<file path="src/rtl/hptdc_readout_emulator.sv">
// hptdc_readout_emulator
//
// Stands in for a real HPTDC on its parallel readout port. Every trigger
// yields one event: a header word, HITS_PER_EVENT measurement words and a
// trailer word. Each word is presented with hptdc_data_ready and is followed
// by a one-cycle GAP, so every word has its own ready low->high edge.
//
// Ports
//   clk               system clock, rising edge
//   rst               asynchronous active-low reset
//   enable            permits new events to start (a running event completes)
//   trigger           one trigger per cycle sampled high
//   event_reset       synchronous clear of the event counter
//   bunch_reset       synchronous clear of the bunch counter
//   hptdc_get_data    receiver acknowledge
//   hptdc_data        readout word
//   hptdc_data_ready  word valid
//   busy              state is not IDLE
//   trig_overflow     sticky, set when a trigger is dropped
//   fsm_state         current FSM state encoding (debug)
//   pending           triggers waiting to start an event (debug)
//
// Handshake: a word transfers on a rising edge where hptdc_data_ready and
// hptdc_get_data are both high. While ready is high, hptdc_data is held
// stable for as long as the receiver withholds hptdc_get_data.
module hptdc_readout_emulator #(
  parameter logic [3:0]  TDC_ID         = 4'd0,
  parameter int          HITS_PER_EVENT = 4,
  parameter logic [18:0] TIME_STEP      = 19'd25
) (
  input  logic        clk,
  input  logic        rst,
  input  logic        enable,
  input  logic        trigger,
  input  logic        event_reset,
  input  logic        bunch_reset,
  input  logic        hptdc_get_data,
  output logic [31:0] hptdc_data,
  output logic        hptdc_data_ready,
  output logic        busy,
  output logic        trig_overflow,
  output logic [2:0]  fsm_state,
  output logic [3:0]  pending
);

  typedef enum logic [2:0] {IDLE, HDR, HIT, TRL, GAP} state_t;

  localparam logic [4:0]  HITS5      = 5'(HITS_PER_EVENT);
  localparam logic [11:0] WORD_COUNT = 12'(HITS_PER_EVENT + 2);

  state_t      state, next_state;
  state_t      last_word;   // which word the current GAP follows
  logic [11:0] bunch_cnt, event_cnt, bid, eid;
  logic [4:0]  hit_idx;
  logic [3:0]  pend_cnt;
  logic        xfer, start, load_word;
  logic [18:0] hit_time;
  logic [31:0] next_word;

  assign hptdc_data_ready = (state == HDR) || (state == HIT) || (state == TRL);
  assign busy             = (state != IDLE);
  assign fsm_state        = state;
  assign pending          = pend_cnt;

  assign xfer     = hptdc_data_ready & hptdc_get_data;
  assign start    = (state == IDLE) && enable && (pend_cnt != 4'd0);
  assign hit_time = {bid, 7'b0} + 19'(hit_idx) * TIME_STEP;

  always_comb begin
    next_state = state;
    case (state)
      IDLE:          if (start) next_state = HDR;
      HDR, HIT, TRL: if (xfer)  next_state = GAP;
      GAP: begin
        case (last_word)
          HDR:     next_state = HIT;
          // hit_idx has already advanced past the hit just sent
          HIT:     next_state = (hit_idx < HITS5) ? HIT : TRL;
          default: next_state = IDLE;
        endcase
      end
      default:       next_state = IDLE;
    endcase
  end

  // The word register is loaded only when entering a word state, so it holds
  // through the word, the following GAP and any IDLE time.
  always_comb begin
    load_word = 1'b0;
    next_word = hptdc_data;
    if (start) begin
      load_word = 1'b1;
      // bid/eid are latched on this same edge, so use the live counters
      next_word = {4'b0010, TDC_ID, event_cnt, bunch_cnt};
    end else if (state == GAP && next_state == HIT) begin
      load_word = 1'b1;
      next_word = {3'b010, hit_idx[0], TDC_ID, hit_idx, hit_time};
    end else if (state == GAP && next_state == TRL) begin
      load_word = 1'b1;
      next_word = {4'b0011, TDC_ID, eid, WORD_COUNT};
    end
  end

  always_ff @(posedge clk or negedge rst) begin
    if (!rst) begin
      state         <= IDLE;
      last_word     <= IDLE;
      bunch_cnt     <= '0;
      event_cnt     <= '0;
      bid           <= '0;
      eid           <= '0;
      hit_idx       <= '0;
      pend_cnt      <= '0;
      trig_overflow <= 1'b0;
      hptdc_data    <= '0;
    end else begin
      state <= next_state;
      if (xfer) last_word <= state;
      if (load_word) hptdc_data <= next_word;

      bunch_cnt <= bunch_reset ? 12'd0 : bunch_cnt + 12'd1;

      if (event_reset)
        event_cnt <= '0;
      else if (state == HDR && xfer)
        event_cnt <= event_cnt + 12'd1;

      if (start) begin
        bid     <= bunch_cnt;
        eid     <= event_cnt;
        hit_idx <= '0;
      end else if (state == HIT && xfer) begin
        hit_idx <= hit_idx + 5'd1;
      end

      // A trigger coinciding with an event start leaves the count unchanged,
      // even when the counter is full.
      if (trigger && !start) begin
        if (pend_cnt == 4'd15)
          trig_overflow <= 1'b1;
        else
          pend_cnt <= pend_cnt + 4'd1;
      end else if (!trigger && start) begin
        pend_cnt <= pend_cnt - 4'd1;
      end
    end
  end

endmodule

</file>
<file path="config.mk">
export PLATFORM = ihp-sg13g2
export DESIGN_NAME = hptdc_readout_emulator
export DESIGN_NICKNAME = d
export VERILOG_FILES = /design/src/rtl/hptdc_readout_emulator.sv
export SDC_FILE = /design/constraint.sdc
export NUM_CORES = 1
export LEC_CHECK = 0
export BUFFER_PORTS_ARGS = -buffer_cell sg13g2_buf_2
export CORE_UTILIZATION = 60
export DETAILED_ROUTE_END_ITERATION = 8
export GPL_ROUTABILITY_DRIVEN = 0
export PLACE_DENSITY = 0.84
export SLEW_MARGIN = 40
export SYNTH_ARGS = -nofsm -noshare
export SYNTH_HDL_FRONTEND = slang
export SYNTH_SLANG_ARGS = --single-unit
</file>
<file path="constraint.sdc">
create_clock -name clk -period 1.6 [get_ports clk]
set_clock_uncertainty 0.05 [all_clocks]
set_input_delay 0.08 -clock clk [delete_from_list [all_inputs] [get_ports clk]]
set_output_delay 0.08 -clock clk [all_outputs]
set_load 0.02 [all_outputs]
</file>
==> impl_metrics.tcl <==
set metrics [dict create \
    run_status "finished with violations" \
    violations_in_the_final_reports "max-fanout violations, negative setup slack" \
    synth_cells 560 \
    wl_mm 18.1 \
    synth_commonest_cells "91 x dfrbpq_1, 53 x o21ai_1, 48 x nor2_1, 43 x nand2_1, 30 x a21oi_1" \
    timing.max_slew.rel_slack_pct 89.4 \
    vdd_drop_max_mv 9.20 \
    routed_wirelength_normalized_by_instance_count_um 26.7 \
    insertion_delay_ns 0.34 \
    yosysTopAreaCellShare_pct 48.1 \
    yosys.cell_count.top_type "dfrbpq_1" \
    hp_class "input pin to flop" \
    synth-main-ff-cell "dfrbpq_1" \
    ys_ff_latch 91 \
    floorplan.die_area_um2 25400 \
    worstSetupStartpointType "flop" \
    finalWorstSetupSlack_ns -0.0404 \
    hold_viol 0 \
    metal3_wirelength_mm 7.36 \
    syn2layout_area_growth_pct 11.8 \
    yosysWarnings 1 \
    hpwl_mm 13.6 \
    top_level_ports 49 \
    post_route_cells_drive_above_1_share_pct 14.9 \
    grt.overflow.total 0 \
    post_synth.cell_area_avg_um2 16.6 \
    floorplan.die.height_um 159 \
    viasPerCell 6.61 \
    fp-row-count 32 \
    nets 680 \
    worst-path-max-fanout 7 \
    fin_setup_tns_ns -0.0678 \
    synth_top_cell_by_area "dfrbpq_1" \
    io_buffer_count 43 \
    critPathRequiredTime_ns 1.77 \
    yosys-top-cells-area "dfrbpq_1 48%, o21ai_1 5.2%, mux2_1 4.1%" \
    post-route-min-period_ns 1.64 \
    initial_utilization_pct 61.9 \
    timing.hold.ws_ns 0.205 \
    drc 0 \
    max_slew.worst_pin.slew_ns 0.265 \
    syn-cell-area_um2 9270 \
    grt_first_pass_wirelength_mm 28.3 \
    number_of_antenna_violations_at_the_first_check_in_global_routing 0 \
    max_clock_freq_mhz 610 \
    core_area_um2 15000 \
    htreeDepth 4 \
    worst_setup_hold_path_clk_slew_ns 0.04 \
    finish.cell_count_without_fillers 676 \
    iter_0_drt_violations 372 \
    yosysUniqueCellTypes 38 \
    setup_violations 5 \
    total_number_of_tap_cells 0 \
    type_of_the_worst_setup_path "flop to flop" \
    detail-route-antenna-nets 0 \
    finalCritPeriodShare_pct 103 \
    n_antenna_cell 0 \
    unrepaired_setup_endpoints_after_global_routing "true" \
    first_global_vias 4261 \
    final_core_util_pct 69.2 \
    via_count 4470 \
    final.fill_count 693 \
    dr_wl_metal4_mm 1.26 \
    worstSetupEndpointType "flop" \
    timing.final.max_slew_violations 0 \
    synth.yosys.seq_area_share_pct 48.1 \
    dp_cells 643 \
    p_leak_uw 0.350 \
    detail_route.first_pass.iterations 4 \
    max_cap_viol_count 0 \
    max-clock-path-buffers 2 \
    drv_fanout 1 \
    placement.setup.worst_slack_ns 0.00749 \
    metal2_length_mm 9.41 \
    die_w_um 159 \
    critPathArrivalTime_ns 1.81 \
    grtUsageTotal_pct 9.56 \
    cts_inserted_buffers 17 \
    tritoncts_clock_tree "done" \
    clock-sinks 91 \
    p_per_area_nw_per_um2 679 \
    maximum_number_of_pins_on_one_net_before_global_route_repair 17 \
    root_buffer_master "buf_4" \
]
## metal layers
| layer | vias to the layer above | GRT usage, % | share of wire (%) |
|---|---|---|---|
| Metal5 | - | 0 | 0.14 |
| Metal4 | 3 | 0.142 | 7.0 |
| Metal3 | 235 | 13.7 | 41 |
| Metal2 | 2041 | 26.0 | 52 |
| Metal1 | 2191 | - | - |
## sequential cells by signal, indices dropped and copies added, names as in the netlist
name	flops
bunch_cnt	12
event_cnt	12
hptdc_data	27
bid	12
eid	12
hit_idx	5
last_word	3
fsm_state	3
trig_overflow	1
pending	4
## cells by family (layout without fill, tap and decap cells)
group                  Yosys count  in the layout  share of synthesized area (%)
AND/OR/NAND/NOR                215            215                           21.3
other                            1              5                         0.0783
multiplexers                    21             21                           4.11
buffers and inverters           79            191                           8.18
AO/OA/AOI/OAI                  112            112                           11.9
flip-flops                      91             91                           48.1
XOR/XNOR                        41             41                           6.42
## through the flow
stage / power [uW] / area (um2)
after global placement: 5580 / 9750
final: 7040 / 10400
after floorplan: 4990 / 9300
after global routing: 7340 / 10400
after CTS: 7010 / 10300
after detailed placement: 5660 / 9750
## cells in the final DEF, fill, tap and decap left out, types with 6 or more instances in the layout
master / count
xor2_1: 17
or2_1: 7
nand3_1: 26
buf_2: 52
nand2_1: 43
buf_1: 81
dfrbpq_2: 6
nor2b_1: 7
o21ai_1: 53
a22oi_1: 16
nor2_1: 47
nand4_1: 9
buf_8: 19
inv_1: 30
a21o_1: 8
xnor2_1: 24
nand2b_1: 7
a21oi_1: 30
mux2_1: 21
dfrbpq_1: 85
nor3_1: 12
and2_1: 16
nor2_2: 6
## area by class of cell
cell class              instances  area (um2)  area share (%)
repair buffers                142        1230            11.8
multi-input cells             389        4070            39.2
tie cells                       5        36.3           0.350
inverters                      27         151            1.45
clock inverters                 5        27.2           0.263
flip-flops and latches         91        4470            43.1
clock buffers                  17         392            3.78
## repair_timing
item	in CTS	in global routing
endpoints found under the setup margin	5	21
setup buffers	2	4
pin swaps	0	5
endpoints found under the hold margin	17	0
gates cloned	0	0
hold buffers	5	0
gates resized for setup	1	20
## critical path: stages (launching register included)
cell	delay, ns
dfrbpq_2	0.22
buf_8	0.09
nor2b_2	0.10
buf_2	0.11
o21ai_1	0.07
a21oi_1	0.09
o21ai_1	0.13
a221oi_1	0.15
buf_2	0.15
buf_1	0.09
mux2_1	0.16
a21o_1	0.11
## report_power, final
group	switching (uW)	internal (uW)	total, uW
sequential	163	3550	3710
clock	566	763	1330
combinational	1210	787	2000
total	1940	5100	7040
## final timing paths
kind / from / endpoint / slack [ns] / cells past startpoint
worst min-delay path: enable / eid[0] / 0.21 / 5
worst min register to register: trig_overflow / trig_overflow / 0.24 / 1
max in group asynchronous: rst / event_cnt[9] / 0.70 / 4
min in group asynchronous: rst / event_cnt[6] / 0.30 / 2
worst max-delay path: hit_idx[4] / hptdc_data[12] / -0.04 / 11
worst max register to register: hit_idx[4] / hptdc_data[12] / -0.04 / 11
(Power assumes the default switching activity.)
